<file path="src/rtl/alu_mc_pkg.sv">
// alu_mc shared types: opcode enum, FSM state enum and the multi-cycle
// opcode classifier used by the top level.
package alu_mc_pkg;

  typedef enum logic [4:0] {
    OP_ADD  = 5'd0,
    OP_SUB  = 5'd1,
    OP_NAND = 5'd2,
    OP_NOR  = 5'd3,
    OP_XNOR = 5'd4,
    OP_AND  = 5'd5,
    OP_OR   = 5'd6,
    OP_XOR  = 5'd7,
    OP_SLL  = 5'd8,
    OP_SRL  = 5'd9,
    OP_SLA  = 5'd10,
    OP_SRA  = 5'd11,
    OP_LUI  = 5'd12,
    OP_LLI  = 5'd13,
    OP_CMP  = 5'd14,
    OP_MUL  = 5'd15,
    OP_MULH = 5'd16,
    OP_DIV  = 5'd17,
    OP_REM  = 5'd18
  } alu_op_t;

  typedef enum logic [1:0] {
    S_IDLE = 2'd0,
    S_BUSY = 2'd1,
    S_DONE = 2'd2
  } state_t;

  // Opcodes served by the iterative multiply/divide engine.
  function automatic logic is_multicycle(input alu_op_t op);
    return (op == OP_MUL) || (op == OP_MULH) || (op == OP_DIV) || (op == OP_REM);
  endfunction

endpackage

</file>
<file path="src/rtl/alu_mc_muldiv.sv">
// alu_mc_muldiv: radix-2 signed multiply / divide engine working on operand
// magnitudes. Loads on start, runs exactly DATA_WIDTH iterations, and presents
// the sign-corrected results combinationally in the cycle 'done' is high so
// the caller can register them on the same edge as the last iteration.
module alu_mc_muldiv
  import alu_mc_pkg::*;
#(
  parameter int DATA_WIDTH = 16
) (
  input  logic                    clk,
  input  logic                    reset,
  input  logic                    start,
  input  alu_op_t                 op,
  input  logic [DATA_WIDTH-1:0]   a,
  input  logic [DATA_WIDTH-1:0]   b,
  output logic                    done,
  output logic [2*DATA_WIDTH-1:0] product,
  output logic [DATA_WIDTH-1:0]   quotient,
  output logic [DATA_WIDTH-1:0]   remainder,
  output logic                    dz,
  output logic                    ovf
);

  localparam int W  = DATA_WIDTH;
  localparam int CW = $clog2(W);

  logic          run, is_div, neg_p, neg_q, neg_r, dz_q, ovf_q;
  logic [CW-1:0] cnt;
  // hi: partial product high half / partial remainder
  // lo: multiplier bits shifting out / dividend bits shifting out, quotient in
  logic [W-1:0]  hi, lo, m, a_q;
  logic [W-1:0]  hi_n, lo_n, ma, mb;
  logic [W:0]    sum, trial;
  logic          div_in;

  assign ma     = a[W-1] ? -a : a;
  assign mb     = b[W-1] ? -b : b;
  assign div_in = (op == OP_DIV) || (op == OP_REM);

  // One iteration: shift-add for multiply, restoring step for divide.
  always_comb begin
    sum   = {1'b0, hi} + (lo[0] ? {1'b0, m} : '0);
    trial = {hi, lo[W-1]} - {1'b0, m};
    if (is_div) begin
      if (!trial[W]) begin
        hi_n = trial[W-1:0];
        lo_n = {lo[W-2:0], 1'b1};
      end else begin
        hi_n = {hi[W-2:0], lo[W-1]};
        lo_n = {lo[W-2:0], 1'b0};
      end
    end else begin
      hi_n = sum[W:1];
      lo_n = {sum[0], lo[W-1:1]};
    end
  end

  assign done      = run && (cnt == CW'(W-1));
  assign product   = neg_p ? -{hi_n, lo_n} : {hi_n, lo_n};
  // Divide by zero overrides the iteration: all-ones quotient, remainder = a.
  assign quotient  = dz_q ? '1  : (neg_q ? -lo_n : lo_n);
  assign remainder = dz_q ? a_q : (neg_r ? -hi_n : hi_n);
  assign dz        = dz_q & is_div;
  assign ovf       = ovf_q & is_div;

  // Load operands on start, then iterate until the count expires.
  always_ff @(posedge clk) begin
    if (reset) begin
      run    <= 1'b0;
      cnt    <= '0;
      is_div <= 1'b0;
      neg_p  <= 1'b0;
      neg_q  <= 1'b0;
      neg_r  <= 1'b0;
      dz_q   <= 1'b0;
      ovf_q  <= 1'b0;
      hi     <= '0;
      lo     <= '0;
      m      <= '0;
      a_q    <= '0;
    end else if (start) begin
      run    <= 1'b1;
      cnt    <= '0;
      is_div <= div_in;
      neg_p  <= a[W-1] ^ b[W-1];
      neg_q  <= a[W-1] ^ b[W-1];
      neg_r  <= a[W-1];
      dz_q   <= (b == '0);
      ovf_q  <= (a == {1'b1, {(W-1){1'b0}}}) && (b == '1);
      a_q    <= a;
      hi     <= '0;
      lo     <= div_in ? ma : mb;
      m      <= div_in ? mb : ma;
    end else if (run) begin
      hi  <= hi_n;
      lo  <= lo_n;
      cnt <= cnt + 1'b1;
      if (done) run <= 1'b0;
    end
  end

endmodule

</file>
<file path="src/rtl/alu_mc.sv">
// alu_mc: handshaked ALU. Single-cycle ops register their result at accept
// (latency 1); MUL/MULH/DIV/REM run on an iterative engine (latency
// DATA_WIDTH+1). Define ALU_MC_MULDIV_EN to build the engine; without it the
// multiply/divide opcodes are treated as illegal (result 1, latency 1).
module alu_mc
  import alu_mc_pkg::*;
#(
  parameter int DATA_WIDTH = 16,
  parameter int SHAMT_W    = $clog2(DATA_WIDTH)
) (
  input  logic                  clk,
  input  logic                  reset,
  input  logic                  in_valid,
  output logic                  in_ready,
  input  logic [DATA_WIDTH-1:0] a,
  input  logic [DATA_WIDTH-1:0] b,
  input  logic [4:0]            op,
  output logic                  out_valid,
  input  logic                  out_ready,
  output logic [DATA_WIDTH-1:0] result,
  output logic                  zero,
  output logic                  neg,
  output logic                  grt,
  output logic                  eq,
  output logic                  ovf,
  output logic                  dz
);

  localparam int W = DATA_WIDTH;

  state_t               state, state_nx;
  alu_op_t              op_in;
  logic                 accept, mc_in, md_done;
  logic [W-1:0]         sum, diff, alu_res;
  logic [SHAMT_W-1:0]   shamt;
  logic                 alu_ovf;

  assign op_in  = alu_op_t'(op);
  assign accept = in_valid & in_ready;

`ifdef ALU_MC_MULDIV_EN
  alu_op_t              op_q;
  logic [2*W-1:0]       md_prod;
  logic [W-1:0]         md_quot, md_rem, md_res;
  logic                 md_dz, md_ovf;

  assign mc_in = is_multicycle(op_in);

  alu_mc_muldiv #(.DATA_WIDTH(W)) u_muldiv (
    .clk       (clk),
    .reset     (reset),
    .start     (accept & mc_in),
    .op        (op_in),
    .a         (a),
    .b         (b),
    .done      (md_done),
    .product   (md_prod),
    .quotient  (md_quot),
    .remainder (md_rem),
    .dz        (md_dz),
    .ovf       (md_ovf)
  );

  // Pick the engine output that matches the captured opcode.
  always_comb begin
    case (op_q)
      OP_MUL:  md_res = md_prod[W-1:0];
      OP_MULH: md_res = md_prod[2*W-1:W];
      OP_DIV:  md_res = md_quot;
      default: md_res = md_rem;
    endcase
  end
`else
  assign mc_in   = 1'b0;
  assign md_done = 1'b0;
`endif

  // Single-cycle datapath; anything unnamed (and mul/div here) yields 1.
  always_comb begin
    sum     = a + b;
    diff    = a - b;
    shamt   = b[SHAMT_W-1:0];
    alu_res = '0;
    alu_ovf = 1'b0;
    case (op_in)
      OP_ADD: begin
        alu_res = sum;
        alu_ovf = (a[W-1] == b[W-1]) && (sum[W-1] != a[W-1]);
      end
      OP_SUB: begin
        alu_res = diff;
        alu_ovf = (a[W-1] != b[W-1]) && (diff[W-1] != a[W-1]);
      end
      OP_NAND:        alu_res = ~(a & b);
      OP_NOR:         alu_res = ~(a | b);
      OP_XNOR:        alu_res = ~(a ^ b);
      OP_AND:         alu_res = a & b;
      OP_OR:          alu_res = a | b;
      OP_XOR:         alu_res = a ^ b;
      OP_SLL, OP_SLA: alu_res = a << shamt;
      OP_SRL:         alu_res = a >> shamt;
      OP_SRA:         alu_res = $signed(a) >>> shamt;
      OP_LUI:         alu_res = W'(b[7:0]) << (W - 8);
      OP_LLI:         alu_res = W'(b[7:0]);
      OP_CMP:         alu_res = '0;
      default:        alu_res = W'(1);
    endcase
  end

  // State register.
  always_ff @(posedge clk) begin
    if (reset) state <= S_IDLE;
    else       state <= state_nx;
  end

  // Next state: DONE with out_ready may chain straight into the next op.
  always_comb begin
    state_nx = state;
    case (state)
      S_IDLE: if (accept) state_nx = mc_in ? S_BUSY : S_DONE;
      S_BUSY: if (md_done) state_nx = S_DONE;
      S_DONE: if (out_ready) state_nx = accept ? (mc_in ? S_BUSY : S_DONE) : S_IDLE;
      default: state_nx = S_IDLE;
    endcase
  end

  // Handshake outputs.
  always_comb begin
    in_ready  = (state == S_IDLE) || ((state == S_DONE) && out_ready);
    out_valid = (state == S_DONE);
  end

  // Result/flag registers: loaded at accept (single-cycle) or at engine done.
  always_ff @(posedge clk) begin
    if (reset) begin
      result <= '0;
      zero   <= 1'b0;
      neg    <= 1'b0;
      grt    <= 1'b0;
      eq     <= 1'b0;
      ovf    <= 1'b0;
      dz     <= 1'b0;
`ifdef ALU_MC_MULDIV_EN
      op_q   <= OP_ADD;
`endif
    end else if (accept) begin
      grt <= $signed(a) > $signed(b);
      eq  <= (a == b);
`ifdef ALU_MC_MULDIV_EN
      op_q <= op_in;
`endif
      if (!mc_in) begin
        result <= alu_res;
        zero   <= (alu_res == '0);
        neg    <= alu_res[W-1];
        ovf    <= alu_ovf;
        dz     <= 1'b0;
      end
`ifdef ALU_MC_MULDIV_EN
    end else if ((state == S_BUSY) && md_done) begin
      result <= md_res;
      zero   <= (md_res == '0);
      neg    <= md_res[W-1];
      ovf    <= md_ovf && (op_q == OP_DIV);
      dz     <= md_dz;
`endif
    end
  end

endmodule

</file>
<file path="config.mk">
export PLATFORM = ihp-sg13g2
export DESIGN_NAME = alu_mc
export DESIGN_NICKNAME = d
export VERILOG_FILES = /design/src/rtl/alu_mc_pkg.sv /design/src/rtl/alu_mc_muldiv.sv /design/src/rtl/alu_mc.sv
export SDC_FILE = /design/constraint.sdc
export NUM_CORES = 1
export LEC_CHECK = 0
export ABC_CLOCK_PERIOD_IN_PS = 5150
export BUFFER_PORTS_ARGS = -buffer_cell sg13g2_buf_4
export CAP_MARGIN = 20
export CELL_PAD_IN_SITES_DETAIL_PLACEMENT = 2
export CELL_PAD_IN_SITES_GLOBAL_PLACEMENT = 2
export CORE_UTILIZATION = 40
export CTS_CLUSTER_DIAMETER = 80
export CTS_CLUSTER_SIZE = 7
export DETAILED_ROUTE_END_ITERATION = 8
export PLACE_DENSITY = 0.93
export SYNTH_ARGS = -nofsm -noshare
export SYNTH_HDL_FRONTEND = slang
export SYNTH_SLANG_ARGS = --single-unit
</file>
<file path="constraint.sdc">
create_clock -name clk -period 5.15 [get_ports clk]
set_input_delay 0.515 -clock clk [delete_from_list [all_inputs] [get_ports clk]]
set_output_delay 0.515 -clock clk [all_outputs]
set_load 0.005 [all_outputs]
</file>
<file path="ihp-sg13g2_excerpts/config.mk">
# Excerpt of ihp-sg13g2/config.mk
# A value set with ?= is a default, which the design's own settings replace.
export DONT_USE_CELLS += \
sg13g2_lgcp_1 \
sg13g2_sighold \
sg13g2_slgcp_1 \
sg13g2_dfrbp_2
export IO_PLACER_V ?= Metal2
export IO_PLACER_H ?= Metal3
export MIN_ROUTING_LAYER    ?= Metal2
export MAX_ROUTING_LAYER    ?= Metal5
</file>
<file path="ihp-sg13g2_excerpts/tech.lef">
# Excerpt of ihp-sg13g2/lef/sg13g2_tech.lef
LAYER Metal2
  TYPE ROUTING ;
  DIRECTION VERTICAL ;
  PITCH 0.48 ;
  WIDTH 0.20 ;
END Metal2
LAYER Metal3
  TYPE ROUTING ;
  DIRECTION HORIZONTAL ;
  PITCH 0.42 ;
  WIDTH 0.20 ;
END Metal3
LAYER Metal4
  TYPE ROUTING ;
  DIRECTION VERTICAL ;
  PITCH 0.48 ;
  WIDTH 0.20 ;
END Metal4
LAYER Metal5
  TYPE ROUTING ;
  DIRECTION HORIZONTAL ;
  PITCH 0.42 ;
  WIDTH 0.20 ;
END Metal5
# Excerpt of ihp-sg13g2/lef/sg13g2_stdcell.lef
SITE CoreSite
  CLASS CORE ;
  SIZE 0.48 BY 3.78 ;
END CoreSite
</file>
<file path="ihp-sg13g2_excerpts/setRC.tcl">
# Excerpt of ihp-sg13g2/setRC.tcl
# kohm/um and pF/um, for estimates until the routed wires are extracted.
set_layer_rc -layer Metal2 -resistance 2.53519E-03 -capacitance 1.69121E-04
set_layer_rc -layer Metal3 -resistance 1.54329E-03 -capacitance 1.82832E-04
set_layer_rc -layer Metal4 -resistance 6.31424E-04 -capacitance 1.66454E-04
set_layer_rc -layer Metal5 -resistance 6.84051E-04 -capacitance 8.57431E-05
set_wire_rc -signal -resistance 2.07259E-03 -capacitance 1.73072E-04
set_wire_rc -clock -resistance 2.48603E-03 -capacitance 1.44812E-04
</file>
<file path="ihp-sg13g2_excerpts/cells.lib">
/* Excerpt of the cell library that the flow read, with its values unchanged. It holds, for a
   selection of cell families, the type with the most instances after synthesis (run 1). It also
   covers part of the worst setup path after synthesis (run 1). Delay tables are given for some arcs
   of that path. The other tables are samples, cut to their first index points. Everything else is
   left out. */
/* ihp-sg13g2/lib/sg13g2_stdcell_typ_1p20V_25C.lib */
library (sg13g2_stdcell_typ_1p20V_25C) {
  delay_model : table_lookup;
  capacitive_load_unit (1,pf);
  leakage_power_unit : "1pW";
  time_unit : "1ns";
  voltage_unit : "1V";
  input_threshold_pct_fall : 50;
  input_threshold_pct_rise : 50;
  nom_temperature : 25;
  nom_voltage : 1.2;
  output_threshold_pct_fall : 50;
  output_threshold_pct_rise : 50;
  slew_lower_threshold_pct_fall : 20;
  slew_lower_threshold_pct_rise : 20;
  slew_upper_threshold_pct_fall : 80;
  slew_upper_threshold_pct_rise : 80;
  operating_conditions (sg13g2_stdcell_typ_1p20V_25C) {
    process : 1;
    temperature : 25;
    voltage : 1.2;
  }
  power_lut_template (POWER_7x7ds1) {
    variable_1 : input_transition_time;
    variable_2 : total_output_net_capacitance;
  }
  lu_table_template (TIMING_DELAY_7x7ds1) {
    variable_1 : input_net_transition;
    variable_2 : total_output_net_capacitance;
  }
  cell (sg13g2_buf_1) {
    area : 7.2576;
    cell_leakage_power : 110.317;
    pin (X) {
      direction : "output";
      function : "A";
      max_capacitance : 0.3;
    }
    pin (A) {
      direction : "input";
      capacitance : 0.00226339;
    }
  }
  cell (sg13g2_nand4_1) {
    area : 10.8864;
    pin (Y) {
      direction : "output";
      function : "!(A*B*C*D)";
      max_capacitance : 0.3;
      timing () {
        related_pin : "B";
        timing_sense : negative_unate;
        timing_type : combinational;
        cell_fall (TIMING_DELAY_7x7ds1) {
          index_1 ("0.0186, 0.0966, 0.174, 0.3294, 0.6408, 1.263, 2.5074");
          index_2 ("0.001, 0.0234, 0.039, 0.0648, 0.108, 0.18, 0.3");
          values ( \
            "0.0712232, 0.249198, 0.371532, 0.573904, 0.912287, 1.4768, 2.41725", \
            "0.0971045, 0.281225, 0.404159, 0.607289, 0.945852, 1.51009, 2.45048", \
            "0.115536, 0.311595, 0.435433, 0.638403, 0.97753, 1.54208, 2.48256", \
            "0.142168, 0.366828, 0.495835, 0.701153, 1.0408, 1.60588, 2.54714", \
            "0.179651, 0.458491, 0.602686, 0.821321, 1.16821, 1.73442, 2.67545", \
            "0.235331, 0.597597, 0.774187, 1.02576, 1.4034, 1.98936, 2.93715", \
            "0.322433, 0.80121, 1.02814, 1.34115, 1.78887, 2.44142, 3.4374" \
          );
        }
      }
    }
    pin (A) {
      direction : "input";
      capacitance : 0.00287103;
    }
    pin (B) {
      direction : "input";
      capacitance : 0.00301034;
    }
    pin (C) {
      direction : "input";
      capacitance : 0.00302907;
    }
    pin (D) {
      direction : "input";
      capacitance : 0.00299934;
    }
  }
  cell (sg13g2_nor2_1) {
    area : 7.2576;
    cell_leakage_power : 82.9235;
    pin (Y) {
      direction : "output";
      function : "!(A+B)";
      max_capacitance : 0.3;
      internal_power () {
        related_pin : "B";
        rise_power (POWER_7x7ds1) {
          index_1 ("0.0186, 0.0966, 0.174");
          index_2 ("0.001, 0.0234, 0.039");
          values ( \
            "0.00214703, 0.00254861, 0.00255102", \
            "0.00206685, 0.00230515, 0.00233929", \
            "0.00221496, 0.00228389, 0.00230219" \
          );
        }
      }
    }
    pin (A) {
      direction : "input";
      capacitance : 0.00304068;
    }
    pin (B) {
      direction : "input";
      capacitance : 0.00291906;
    }
  }
  cell (sg13g2_o21ai_1) {
    area : 9.072;
    cell_leakage_power : 126.64;
    pin (Y) {
      direction : "output";
      function : "!((A1+A2)*B1)";
      max_capacitance : 0.3;
      internal_power () {
        related_pin : "B1";
        rise_power (POWER_7x7ds1) {
          index_1 ("0.0186, 0.0966");
          index_2 ("0.001, 0.0234, 0.039");
          values ( \
            "0.00172614, 0.00224959, 0.00224182", \
            "0.00156982, 0.00200902, 0.00204874" \
          );
        }
      }
    }
    pin (A1) {
      direction : "input";
      capacitance : 0.00337155;
    }
    pin (A2) {
      direction : "input";
      capacitance : 0.0033406;
    }
    pin (B1) {
      direction : "input";
      capacitance : 0.00320963;
    }
  }
  cell (sg13g2_or4_1) {
    area : 14.5152;
    pin (X) {
      direction : "output";
      function : "(A+B+C+D)";
      max_capacitance : 0.3;
      timing () {
        related_pin : "D";
        timing_sense : positive_unate;
        timing_type : combinational;
        cell_fall (TIMING_DELAY_7x7ds1) {
          index_1 ("0.0186, 0.0966, 0.174, 0.3294, 0.6408, 1.263, 2.5074");
          index_2 ("0.001, 0.0234, 0.039, 0.0648, 0.108, 0.18, 0.3");
          values ( \
            "0.140717, 0.227439, 0.269335, 0.331066, 0.429531, 0.590212, 0.856676", \
            "0.166576, 0.253652, 0.295168, 0.357419, 0.455544, 0.61642, 0.883114", \
            "0.190548, 0.278023, 0.319844, 0.382225, 0.48088, 0.641735, 0.908405", \
            "0.228767, 0.317814, 0.359922, 0.422907, 0.522306, 0.683671, 0.950641", \
            "0.28448, 0.377771, 0.420189, 0.482628, 0.582711, 0.744735, 1.0125", \
            "0.356484, 0.462667, 0.506908, 0.571073, 0.669032, 0.830473, 1.09893", \
            "0.458188, 0.582065, 0.629707, 0.696459, 0.79715, 0.960207, 1.22607" \
          );
        }
      }
    }
    pin (A) {
      direction : "input";
      capacitance : 0.00258785;
    }
    pin (B) {
      direction : "input";
      capacitance : 0.00249715;
    }
    pin (C) {
      direction : "input";
      capacitance : 0.00246439;
    }
    pin (D) {
      direction : "input";
      capacitance : 0.00238229;
    }
  }
}
</file>
After elaboration in Yosys (flattened, before gate mapping)

Index checks and enable logic that the tools add are counted.

Register bits after elaboration: 23
Bits of input ports: 41

Shift-type cells: 3
Order comparisons: 1
Multiplexer cells: 6
Reduce and logical (&&, ||, !) cells: 9
Add/sub/neg operators: 2
Bitwise logic cells: 8
Equality and inequality tests: 23

Operators by type and width:

| operator                                                         | count |
|---|---|
| 16-bit case mux with 14 select lines                             | 1 |
| 16-bit NOT                                                       | 3 |
| 5-bit by 4-bit == test with 1-bit output (second input constant) | 7 |
| 5-bit by 3-bit == test with 1-bit output (second input constant) | 4 |
| 16-bit adder                                                     | 1 |
| 16-bit bitwise AND                                               | 1 |
| 16-bit == test                                                   | 1 |
| 16-bit greater-than comparator                                   | 1 |
| 16-bit logical NOT                                               | 1 |
| 16-bit bitwise OR                                                | 1 |
| 16-bit by 4-bit left shift with 16-bit output                    | 1 |
| 16-bit by 4-bit >> shifter with 16-bit output                    | 1 |
| 16-bit by 4-bit >>> shifter with 16-bit output                   | 1 |
| 16-bit subtractor                                                | 1 |
| 16-bit bitwise XOR                                               | 1 |
| 5-bit by 2-bit == test with 1-bit output (second input constant) | 2 |
| 2-bit 2-to-1 mux                                                 | 3 |
| 2-bit case mux with 3 select lines                               | 1 |
| 5-bit by 1-bit == test with 1-bit output (second input constant) | 1 |
| 5-bit logical NOT                                                | 1 |
| 1-bit logical AND                                                | 3 |
| 1-bit != test                                                    | 3 |
| 3-bit AND reduction                                              | 1 |
| 2-bit by 1-bit == test with 1-bit output (second input constant) | 1 |
| 10 further kinds                                                 | 10 |

Logic depth before layout (Yosys ltp)

Gate-level depths: netlist (run 1).

Word-level depth: 7
Gate-level depth with buffers: 14
Depth with buffers taken out: 11

Least setup slack after synthesis (run 1)

OpenSTA, ideal clock, no wires.

Path kind: input-to-reg
Start: input port b[0]
End: register zero
Required time: 5.023 ns
Library setup time: 0.127 ns
Setup slack: 2.820 ns
Path buffers: 3
Data arrival time: 2.203 ns
Cell stages on the path: 14
Cell sequence: buf_16 -> nor2b_2 -> a221oi_1 -> buf_4 -> or4_1 -> buf_8 -> and3_2 -> o21ai_1 -> or2_1 -> xnor2_1 -> a221oi_1 -> nand4_1 -> or4_1 -> o21ai_1

Word-level cells in the longest chain between the ends: 4
Elaborated cells between the ends (all ways): 13

RTL lines:

| element                                                   | RTL line      | source |
|---|---|---|
| from (decl)                                               | alu_mc.sv:16  | `input logic [DATA_WIDTH-1:0] b,` |
| branches (longest 2 deep; another with 16-bit subtractor) | n/a           |  |
| 16-bit case mux with 14 select lines (*)                  | alu_mc.sv:85  | `case (op_in)` |
| 16-bit logical NOT (*)                                    | alu_mc.sv:154 | `zero <= (alu_res == '0);` |
| to (signal assigned)                                      | alu_mc.sv:154 |  |
| to (decl)                                                 | alu_mc.sv:21  | `output logic zero,` |

Mark *: on every way between the ends.
A chain may end at the register's enable or synchronous reset.

Worst setup path after layout (run 1)

Ends and elaborated chain as after synthesis.

Cells and area after synthesis (run 1), for the excerpt's cell types

Cells by type:

| cell                          | count | total area (µm²) |
|---|---|---|
| nor2_1                        | 120   | 870.9 |
| o21ai_1                       | 92    | 834.6 |
| buf_1                         | 81    | 587.9 |
| nand4_1                       | 24    | 261.3 |
| or4_1                         | 7     | 101.6 |
| types not in the excerpt (33) | 633   | 7907.9 |
| all cells                     | 957   | 10564.2 |

Slew, load and delay along the worst setup path after synthesis (run 1)

OpenSTA, ideal clock, no wires.

Path kind: input-to-reg
Arrival at the input port: 0.5150 ns

Arc by arc:

| cell     | pins   | transitions | input slew (ns) | load capacitance (pF) | arc delay (ns) | arrival at the output (ns) |
|---|---|---|---|---|---|---|
| buf_16   | A->X   | rise->rise  | 0.0000          | 0.0465                | 0.0560         | 0.5710 |
| nor2b_2  | B_N->Y | rise->rise  | 0.0247          | 0.0204                | 0.1390         | 0.7100 |
| a221oi_1 | B2->Y  | rise->fall  | 0.1015          | 0.0036                | 0.0930         | 0.8029 |
| buf_4    | A->X   | fall->fall  | 0.0697          | 0.0127                | 0.0952         | 0.8981 |
| or4_1    | D->X   | fall->fall  | 0.0266          | 0.0084                | 0.1721         | 1.0702 |
| buf_8    | A->X   | fall->fall  | 0.0594          | 0.0141                | 0.0871         | 1.1574 |
| and3_2   | A->X   | fall->fall  | 0.0223          | 0.0092                | 0.0867         | 1.2441 |
| o21ai_1  | A1->Y  | fall->rise  | 0.0324          | 0.0172                | 0.1858         | 1.4298 |
| or2_1    | B->X   | rise->rise  | 0.2041          | 0.0088                | 0.1370         | 1.5668 |
| xnor2_1  | A->Y   | rise->fall  | 0.0511          | 0.0030                | 0.0690         | 1.6359 |
| a221oi_1 | A2->Y  | fall->rise  | 0.0430          | 0.0066                | 0.1784         | 1.8143 |
| nand4_1  | B->Y   | rise->fall  | 0.1545          | 0.0024                | 0.1231         | 1.9373 |
| or4_1    | C->X   | fall->fall  | 0.0814          | 0.0032                | 0.1952         | 2.1326 |
| o21ai_1  | A2->Y  | fall->rise  | 0.0428          | 0.0014                | 0.0705         | 2.2031 |

Data arrival time: 2.2031 ns
Required time: 5.0230 ns
Setup slack: 2.8199 ns

==> reports/metrics.yaml, run 1 <==
power:
  p_clk_share_pct: 15.9
  p_seq_share_pct: 32.3
  peakVddDrop_mv: 1.067
  p_sw_share_pct: 38.35
  combPwrFrac_pct: 51.8
  power.internal_uw: 452.4
  p_sw_uw: 282.0
  p_per_area_nw_per_um2: 63.60
  p_leak_nw: 901.9
cts:
  cts_made_buffers: 5
  post-cts-setup-buffer-count: 0
  clk_pin_slew_ns: 0.03
  cts_htree_levels: 2
  cts_tree: "done"
  root_buffer: "buf_8"
  insertion_delay_ns: 0.14
  cts_repair_resize_count: 0
  cts.sinks: 21
  holdBufCountCts: 0
  clockBufferDepth: 2
floorplan:
  die_area_um2: 39010
  nWellTaps: 0
  core-area_um2: 25760
  die_h_um: 197.5
  num_io_pins: 65
  row_count: 42
  start_util_pct: 41.02
  die_w_um: 197.5
sta:
  fin_ws_ns: 1.838
  period_share_pct: 64.32
  slew_violations: 0
  setup_viol: 0
  rsz0062_at_grt: "false"
  max_freq_mhz: 301.9
  fin_setup_tns_ns: 0
  fin_crit_ns: 3.313
  drv_fanout: 0
  relSlewSlack_pct: 67.06
  skew_ns: 0.002148
  hold_violations: 0
  worst_slew_pin_slew_ns: 0.8258
global_routing:
  grt_pass1_vias: 7707
  grt_use_total_pct: 13.55
  grt_pass1_wl_um: 59980
  antenna_found_initial: 0
  grt-ovfl-total: 0
  grt_max_degree: 9
detailed_routing:
  firstDrtPassIters: 4
  drtIter0Drc: 825
  viasPerCell: 7.591
  wl_per_cell_um: 38.78
  routed_wirelength_um: 40330
  drc: 0
  vias: 7895
  ant_nets: 0
worst_setup_path:
  crit_type: "in -> reg"
  reg2reg_from: "state[1]"
  rr_worst_depth: 10
  cp_max_fo: 8
  start_kind: "primary input"
  worstPathRequired_ns: 5.16
  rr_endpoint: "zero"
  critPathCaptureType: "flip-flop"
  worstPathArrival_ns: 3.33
  r2r_slack_ns: 3.30
job:
  drv_cap: 0
placed_design:
  port_buffers: 63
  dp.cells: 1032
  place_congestion: 0.5969
  place_ws_ns: 1.713
  post-dp-hpwl_um: 34480
min_path:
  whs_path_depth: 2
  min_from: "result[9]"
  hold_end: "result[9]"
  min-delay-path-class: "reg -> reg"
logic_synthesis:
  ys_seq_area_share_pct: 9.738
  netlist_area_um2: 10570
  synth_cells: 957
  synth-main-ff-cell: "dfrbpq_1"
  synth_cell_type_count: 38
  yosysWarnings: 1
  synth_seq_cells: 21
  synth_area_per_cell_um2: 11.04
layout:
  diodes: 0
  fin_util_pct: 44.89
  area_delta_synth_final_pct: 9.429
  stdcell_count: 1040
  drive_gt1_share_pct: 7.115
  nets: 1080
  nFillCells: 1924
run_status:
  status: "completed"
==> worst max-delay path, cell delays in order <==
cell and delay, ns:
buf_4 0.08, buf_1 0.17, buf_1 0.22, buf_1 0.23, buf_1 0.36, mux4_1 0.34, and2_1 0.11, a21oi_1 0.12
nor3_1 0.06, o21ai_1 0.12, nand4_1 0.19, nor4_1 0.20, and4_1 0.21, nand4_1 0.11, or4_1 0.21, o21ai_1 0.08
==> Yosys cell counts (5+ instances only) <==
cell | count | area, µm²
nor3_1 | 51 | 462.7
and3_1 | 5 | 63.50
nand4_1 | 24 | 261.3
a221oi_1 | 35 | 508.0
a21o_1 | 20 | 254.0
mux4_1 | 18 | 685.8
buf_4 | 6 | 87.09
inv_1 | 33 | 179.6
o21ai_1 | 92 | 834.6
xnor2_1 | 12 | 174.2
mux2_1 | 41 | 743.9
buf_2 | 23 | 208.7
nand2b_1 | 28 | 254.0
or2_1 | 20 | 181.4
dfrbpq_1 | 21 | 1029
xor2_1 | 18 | 261.3
nand3_1 | 42 | 381.0
nand2_1 | 72 | 522.5
buf_1 | 81 | 587.9
a22oi_1 | 27 | 292.9
nor2_1 | 120 | 870.9
a21oi_1 | 73 | 662.3
or4_1 | 7 | 101.6
nor2b_1 | 25 | 226.8
nor4_1 | 15 | 163.3
and2_1 | 24 | 217.7
or3_1 | 6 | 76.20
==> stage by stage <==
step	cell area (µm²)	power [mW]	hold WS, ns
4_1_cts	11560	0.7261	0.3149
5_1_grt	11560	0.7721	0.3390
2_1_floorplan	10710	0.4836	0.2813
6_report	11560	0.7353	0.3110
3_5_place_dp	11430	0.6077	0.3060
3_3_place_gp	11430	0.5915	0.2977
==> cell usage in the layout (no fill, tap or decap), types with 7 or more instances in the layout <==
cell / n
nor2_1: 120
buf_1: 104
o21ai_1: 92
a21oi_1: 73
nand2_1: 72
buf_4: 63
nor3_1: 51
nand3_1: 42
mux2_1: 41
inv_1: 36
a221oi_1: 35
nand2b_1: 28
a22oi_1: 27
nor2b_1: 25
and2_1: 24
nand4_1: 24
dfrbpq_1: 21
tiehi: 21
or2_1: 20
a21o_1: 20
xor2_1: 18
mux4_1: 18
nor4_1: 15
xnor2_1: 12
or4_1: 7
==> routing by layer <==
layer / wire [µm] / GRT usage (%) / share of wire, % / up-vias
Metal5: 215 / 0 / 0.53 / -
Metal4: 3379 / 0.9072 / 8.4 / 32
Metal3: 18070 / 20.89 / 45 / 478
Metal2: 18660 / 33.86 / 46 / 3805
Metal1: - / - / - / 3580
==> final cells by class <==
class	instances	area, µm²	area share, %
clock buffer	5	117.9	1.020
clock inverter	3	16.33	0.1412
inverter	34	186.9	1.616
multi-input combinational	788	8383	72.50
sequential	21	1029	8.898
tie	22	159.7	1.381
timing repair buffer	167	1669	14.44
==> power groups by stage <==
stage | combinational, mW | sequential, mW | clock (mW)
after floorplan | 0.245 | 0.239 | 0
after global placement | 0.352 | 0.239 | 0
after detailed placement | 0.368 | 0.239 | 0
after CTS | 0.370 | 0.238 | 0.119
after global routing | 0.408 | 0.238 | 0.126
final | 0.381 | 0.238 | 0.117
==> how the worst max path moves through the flow <==
stage,start,end,slack (ns),cells past startpoint
after floorplan,b[0],zero,2.82,14
final,b[0],zero,1.84,16
after detailed placement,b[0],zero,1.71,16
after global placement,b[0],zero,1.94,16
after global routing,b[0],zero,1.62,16
after CTS,b[0],zero,1.87,16
==> flip-flops by register name, summed over array words and instances (netlist names) <==
| signal | cells |
|---|---|
| zero | 1 |
| ovf | 1 |
| grt | 1 |
| result | 16 |
| state | 1 |
| eq | 1 |
==> cells by family (layout without fill, tap and decap cells) <==
| group | after synthesis | count (layout) | synth area share, % |
|---|---|---|---|
| and+or+nand+nor | 451 | 451 | 37.39 |
| AOI/OAI and AO/OA | 248 | 248 | 24.29 |
| buffers and inverters | 146 | 209 | 10.79 |
| muxes | 59 | 59 | 13.53 |
| xor gates and xnor gates | 30 | 30 | 4.122 |
| DFF | 21 | 21 | 9.738 |
| other | 2 | 22 | 0.1374 |
Note: power is estimated with default switching activity, not from simulation.
==> run 2, diff against run 1 <==
Settings changed: ABC_CLOCK_PERIOD_IN_PS 5150 to 3400, CORE_UTILIZATION 40 to 37, PLACE_DENSITY 0.93 to 0.87.
Clock period 5.15 ns to 3.4 ns, I/O delays scaled along.
==> reports/metrics.yaml, run 2 (synthesis results as in run 1) <==
detailed_routing:
  firstDrtPassIters: 5  # was 4
  vias: 7599  # was 7,895
  drc: 0  # unchanged
  ant_nets: 0  # unchanged
  routed_wirelength_um: 38790  # was 40,330 µm
  viasPerCell: 7.321  # was 7.591
  drtIter0Drc: 609  # was 825
  wl_per_cell_um: 37.37  # was 38.78 µm
floorplan:
  core-area_um2: 28020  # was 25,760 µm²
  row_count: 44  # was 42
  die_area_um2: 41610  # was 39,010 µm²
  num_io_pins: 65  # unchanged
  die_w_um: 204.0  # was 197.5 µm
  die_h_um: 204.0  # was 197.5 µm
  start_util_pct: 37.70  # was 41.02%
  nWellTaps: 0  # unchanged
layout:
  multiInputGateArea_um2: 8383  # unchanged
  area_delta_synth_final_pct: 9.290  # was 9.429%
  largest_reg_flops: 16  # unchanged
  regArea_um2: 1029  # unchanged
  diodes: 0  # unchanged
  regMostFlops: "result"  # unchanged
  layout_commonest_cell: "nor2_1"  # unchanged
  drive_gt1_share_pct: 7.129  # was 7.115%
  nets: 1078  # was 1,080
  final_cell_mix: "nor2_1 (120), buf_1 (102), o21ai_1 (92)"  # was nor2_1 (120), buf_1 (104), o21ai_1 (92)
  nFillCells: 2108  # was 1,924
global_routing:
  use_metal3_pct: 19.54  # was 20.89%
  metal2_usage_pct: 29.33  # was 33.86%
  antenna_found_initial: 0  # unchanged
  grt_pass1_vias: 7834  # was 7,707
  grt_pass1_wl_um: 58090  # was 59,980 µm
  grt_max_degree: 9  # unchanged
  grtUsagemetal4_pct: 1.060  # was 0.9072%
  grt.busiest_layer: "Metal2"  # unchanged
  grt-ovfl-total: 0  # unchanged
  grt_use_total_pct: 12.19  # was 13.55%
cts:
  cts_tree: "done"  # unchanged
  insertion_delay_ns: 0.14  # about the same
  cts_htree_levels: 2  # unchanged
  post-cts-setup-buffer-count: 0  # unchanged
  clk_pin_slew_ns: 0.03  # about the same
  cts_repair_resize_count: 0  # unchanged
  clockBufferDepth: 2  # unchanged
  holdBufCountCts: 0  # unchanged
  cts.sinks: 21  # unchanged
  root_buffer: "buf_8"  # unchanged
  cts_made_buffers: 5  # unchanged
placed_design:
  post-dp-hpwl_um: 32670  # was 34,480 µm
  place_congestion: 0.5502  # was 0.5969
  port_buffers: 63  # unchanged
power:
  p_clk_share_pct: 16.0  # was 15.9%
  p_seq_share_pct: 32.7  # was 32.3%
  power.internal_uw: 684.7  # was 452.4 µW
  p_leak_nw: 1040  # was 901.9 nW
  p_per_area_nw_per_um2: 95.45  # was 63.60 nW/µm²
  p_sw_uw: 416.5  # was 282.0 µW
  peakVddDrop_mv: 1.652  # was 1.067 mV
  finalPower_mw: 1.102  # was 735.3 µW
  p_sw_share_pct: 37.79  # was 38.35%
  combPwrFrac_pct: 51.4  # was 51.8%
min_path:
  min_from: "result[7]"  # was result[9]
  min-delay-path-class: "reg -> reg"  # unchanged
  whs_path_depth: 2  # unchanged
worst_setup_path:
  worstPathArrival_ns: 2.94  # was 3.33 ns
  worstPathRequired_ns: 3.41  # was 5.16 ns
  critPathCaptureType: "flip-flop"  # unchanged
  reg2reg_from: "state[1]"  # unchanged
  cp_max_fo: 8  # unchanged
  rr_worst_depth: 10  # unchanged
  crit_start: "a[0]"  # was b[0]
  crit_type: "in -> reg"  # unchanged
  start_kind: "primary input"  # unchanged
sta:
  drv_fanout: 0  # unchanged
  fin_setup_tns_ns: 0  # unchanged
  setup_viol: 0  # unchanged
  fin_crit_ns: 2.928
  hold_violations: 0  # unchanged
  slew_violations: 0  # unchanged
  rsz0062_at_grt: "false"  # unchanged
  skew_ns: 0.001185  # was 0.002148 ns
  relSlewSlack_pct: 67.50  # was 67.06%
  worst_slew_pin_slew_ns: 0.8149  # was 0.8258 ns
  max_freq_mhz: 341.5
  period_share_pct: 86.13
run_status:
  status: "completed"  # unchanged
job:
  drv_cap: 0  # unchanged
run 2: changes by cell type in the layout (fill, tap and decap cells not counted), sizes merged:
cell	change
buf	-2
run 2: stage by stage:
step	utilization [%]	area, µm²	setup WS [ns]	cells	hold WS [ns]
after floorplan	-	10710	1.245	977	0.2813
after global placement	40.73	11410	0.4701	1030	0.2993
after detailed placement	40.73	11410	0.4405	1030	0.3047
after CTS	41.21	11550	0.5921	1038	0.3176
after global routing	41.21	11550	0.3405	1038	0.3344
final	41.21	11550	0.4715	1038	0.3128
run 2: worst paths after layout:
check,end,slack [ns]
min reg2reg,result[7],0.31
max reg2reg,zero,1.54
min,result[7],0.31
max,zero,0.47
run 2: final cells by class:
type / instances / area share, %
multi-input cells: 788 / 72.60
clock inverters: 3 / 0.1414
inverters: 34 / 1.618
tie cells: 22 / 1.383
clock buffers: 5 / 1.021
flip-flops and latches: 21 / 8.909
repair buffers: 165 / 14.33
run 2: per-layer routing:
metal / wire length [µm] / vias to the layer above
Metal5: 25 / -
Metal4: 2542 / 8
Metal3: 17880 / 313
Metal2: 18340 / 3707
Metal1: - / 3571
run 2: power groups by stage:
stage | combinational [mW] | clock (mW) | sequential (mW)
finish | 0.566 | 0.176 | 0.360
global route | 0.611 | 0.188 | 0.361
CTS | 0.554 | 0.178 | 0.360
detailed placement | 0.551 | 0 | 0.363
global placement | 0.536 | 0 | 0.362
floorplan | 0.371 | 0 | 0.361
run 2: worst max-delay path, cell delays in order:
cell	delay, ns
buf_4	0.07
buf_1	0.16
nor2b_2	0.11
a221oi_1	0.35
or4_1	0.24
nand3_1	0.13
a221oi_1	0.32
a22oi_1	0.15
a221oi_1	0.39
and4_1	0.26
nand4_1	0.11
or4_1	0.22
o21ai_1	0.08
==> run 3, diff against run 2 <==
Settings changed: ABC_CLOCK_PERIOD_IN_PS 3400 to 3250, BUFFER_PORTS_ARGS -buffer_cell sg13g2_buf_4 to default, CORE_UTILIZATION 37 to 40, DONT_BUFFER_PORTS from default to 1, PLACE_DENSITY 0.87 to 0.88.
Clock period 3.4 ns to 3.25 ns, I/O delays scaled along.
==> reports/metrics.yaml, run 3 (synthesis results as in run 1) <==
worst_setup_path:
  cp_cell_sequence: "nor2b_2, a221oi_1, or4_1, nand3_1, a221oi_1, a22oi_1, a221oi_1, and4_1, nand4_1, or4_1, o21ai_1"  # was buf_4, buf_1, nor2b_2, a221oi_1, or4_1, nand3_1, a221oi_1, a22oi_1, a221oi_1, and4_1, nand4_1, or4_1, o21ai_1
  cpMaxStageDelayCell: "a221oi_1"  # unchanged
  crit_type: "in -> reg"  # unchanged
  slowest_delay_ns: 0.39  # about the same
  crit_top_cell: "a221oi_1"  # unchanged
  critPathCaptureType: "flip-flop"  # unchanged
  worstPathRequired_ns: 3.27  # was 3.41 ns
  start_kind: "primary input"  # unchanged
  worstPathArrival_ns: 2.70  # was 2.94 ns
  cp_max_fo: 46  # was 8
detailed_routing:
  metal2_length_um: 17530  # was 18,340 µm
  firstDrtPassIters: 4  # was 5
  metal3_length_um: 17800  # was 17,880 µm
  drc: 0  # unchanged
  wl_per_cell_um: 42.46  # was 37.37 µm
  metal4_length_um: 2674  # was 2542 µm
  viasPerCell: 8.027  # was 7.321
  vias: 7208  # was 7,599
  routed_wirelength_um: 38130  # was 38,790 µm
  drtIter0Drc: 653  # was 609
  top_layer_used: "Metal5"  # unchanged
  ant_nets: 0  # unchanged
run_status:
  status: "completed"  # unchanged
layout:
  diodes: 0  # unchanged
  area_delta_synth_final_pct: -4.654  # was 9.290%
  regMostFlops: "result"  # unchanged
  layout_commonest_cell: "nor2_1"  # unchanged
  nFillCells: 1935  # was 2,108
  drive_gt1_share_pct: 1.225  # was 7.129%
  largest_reg_flops: 16  # unchanged
  final_cell_mix: "nor2_1 (120), o21ai_1 (92), a21oi_1 (73)"  # was nor2_1 (120), buf_1 (102), o21ai_1 (92)
  nets: 938  # was 1,078
  fin_util_pct: 39.11  # was 41.21%
placed_design:
  port_buffers: 0  # was 63
  place_congestion: 0.5620  # was 0.5502
  post-dp-hpwl_um: 30060  # was 32,670 µm
cts:
  cts_repair_resize_count: 0  # unchanged
  cts_tree: "done"  # unchanged
  clockBufferDepth: 2  # unchanged
  root_buffer: "buf_8"  # unchanged
  cts.sinks: 21  # unchanged
  clk_pin_slew_ns: 0.03  # about the same
  holdBufCountCts: 0  # unchanged
  cts_htree_levels: 2  # unchanged
  insertion_delay_ns: 0.14  # about the same
  post-cts-setup-buffer-count: 0  # unchanged
  cts_made_buffers: 5  # unchanged
floorplan:
  die_h_um: 197.5  # was 204.0 µm
  start_util_pct: 41.02  # was 37.70%
  num_io_pins: 65  # unchanged
  nWellTaps: 0  # unchanged
  die_w_um: 197.5  # was 204.0 µm
  core-area_um2: 25760  # was 28,020 µm²
  die_area_um2: 39010  # was 41,610 µm²
  row_count: 42  # was 44
sta:
  hold_violations: 0  # unchanged
  slew_violations: 0  # unchanged
  fin_crit_ns: 2.681
  max_freq_mhz: 373.0
  period_share_pct: 82.49
  skew_ns: 0.004848  # was 0.001185 ns
  fin_setup_tns_ns: 0  # unchanged
  drv_fanout: 0  # unchanged
  worst_slew_pin_slew_ns: 0.7335  # was 0.8149 ns
  rsz0062_at_grt: "false"  # unchanged
  worst_hold_slack_ns: 0.2335  # was 0.3128 ns
  setup_viol: 0  # unchanged
  relSlewSlack_pct: 70.75  # was 67.50%
min_path:
  min-delay-path-class: "in -> reg"  # was reg -> reg
global_routing:
  grt_pass1_wl_um: 56200  # was 58,090 µm
  grt_max_degree: 47  # was 9
  grt_use_total_pct: 12.70  # was 12.19%
  grt-ovfl-total: 0  # unchanged
  grt_pass1_vias: 7166  # was 7,834
  antenna_found_initial: 0  # unchanged
power:
  p_sw_uw: 341.9  # was 416.5 µW
  power.internal_uw: 664.8  # was 684.7 µW
  finalPower_mw: 1.008  # was 1.102 mW
  p_seq_share_pct: 37.5  # was 32.7%
  p_leak_nw: 975.3  # was 1040 nW
  combPwrFrac_pct: 43.3  # was 51.4%
  p_per_area_nw_per_um2: 100.0  # was 95.45 nW/µm²
  peakVddDrop_mv: 2.543  # was 1.652 mV
  p_clk_share_pct: 19.1  # was 16.0%
  p_sw_share_pct: 33.93  # was 37.79%
job:
  drv_cap: 0  # unchanged
-- run 3: cell count changes in the layout (fill, tap and decap cells not counted) --
| cell | change |
|---|---|
| buf_1 | -77 |
| buf_4 | -63 |
-- run 3: power by group through the flow --
stage          Combinational (mW)  Clock [mW]  Sequential, mW
2_1_floorplan               0.388           0           0.378
6_report                    0.437       0.193           0.378
3_5_place_dp                0.421           0           0.382
5_1_grt                     0.468       0.207           0.380
3_3_place_gp                0.409           0           0.382
4_1_cts                     0.424       0.194           0.379
-- run 3: worst max-delay path: cells and delay by family --
kind	cells	cell delay, ns
compound gates	5	1.28
simple gates	6	1.08
-- run 3: routing by layer --
| layer | vias up | GRT usage, % |
|---|---|---|
| Metal5 | - | 0 |
| Metal4 | 12 | 0.9186 |
| Metal3 | 345 | 20.72 |
| Metal2 | 3560 | 30.20 |
| Metal1 | 3291 | - |
-- run 3: final cells by class --
type	instances	area, µm²	area share [%]
Sequential cell	21	1029	10.21
Multi-Input combinational cell	788	8383	83.21
Inverter	34	186.9	1.855
Clock inverter	3	16.33	0.1621
Timing Repair Buffer	25	181.4	1.801
Clock buffer	5	117.9	1.171
Tie cell	22	159.7	1.585
-- run 3: worst paths after layout --
path | start | slack [ns] | endpoint | cells past startpoint
hold reg to reg | result[8] | 0.32 | result[8] | 2
setup / recovery | b[0] | 0.57 | zero | 11
hold / removal | reset | 0.23 | state[1] | 1
setup reg to reg | state[1] | 1.25 | zero | 10
-- run 3: metrics by stage --
step           instances  cell area [µm²]  worst slack (ns)
2_1_floorplan        977            10710             1.110
4_1_cts              898            10070            0.6491
3_3_place_gp         890             9939            0.6224
5_1_grt              898            10070            0.4438
3_5_place_dp         890             9939            0.5035
6_report             898            10070            0.5692
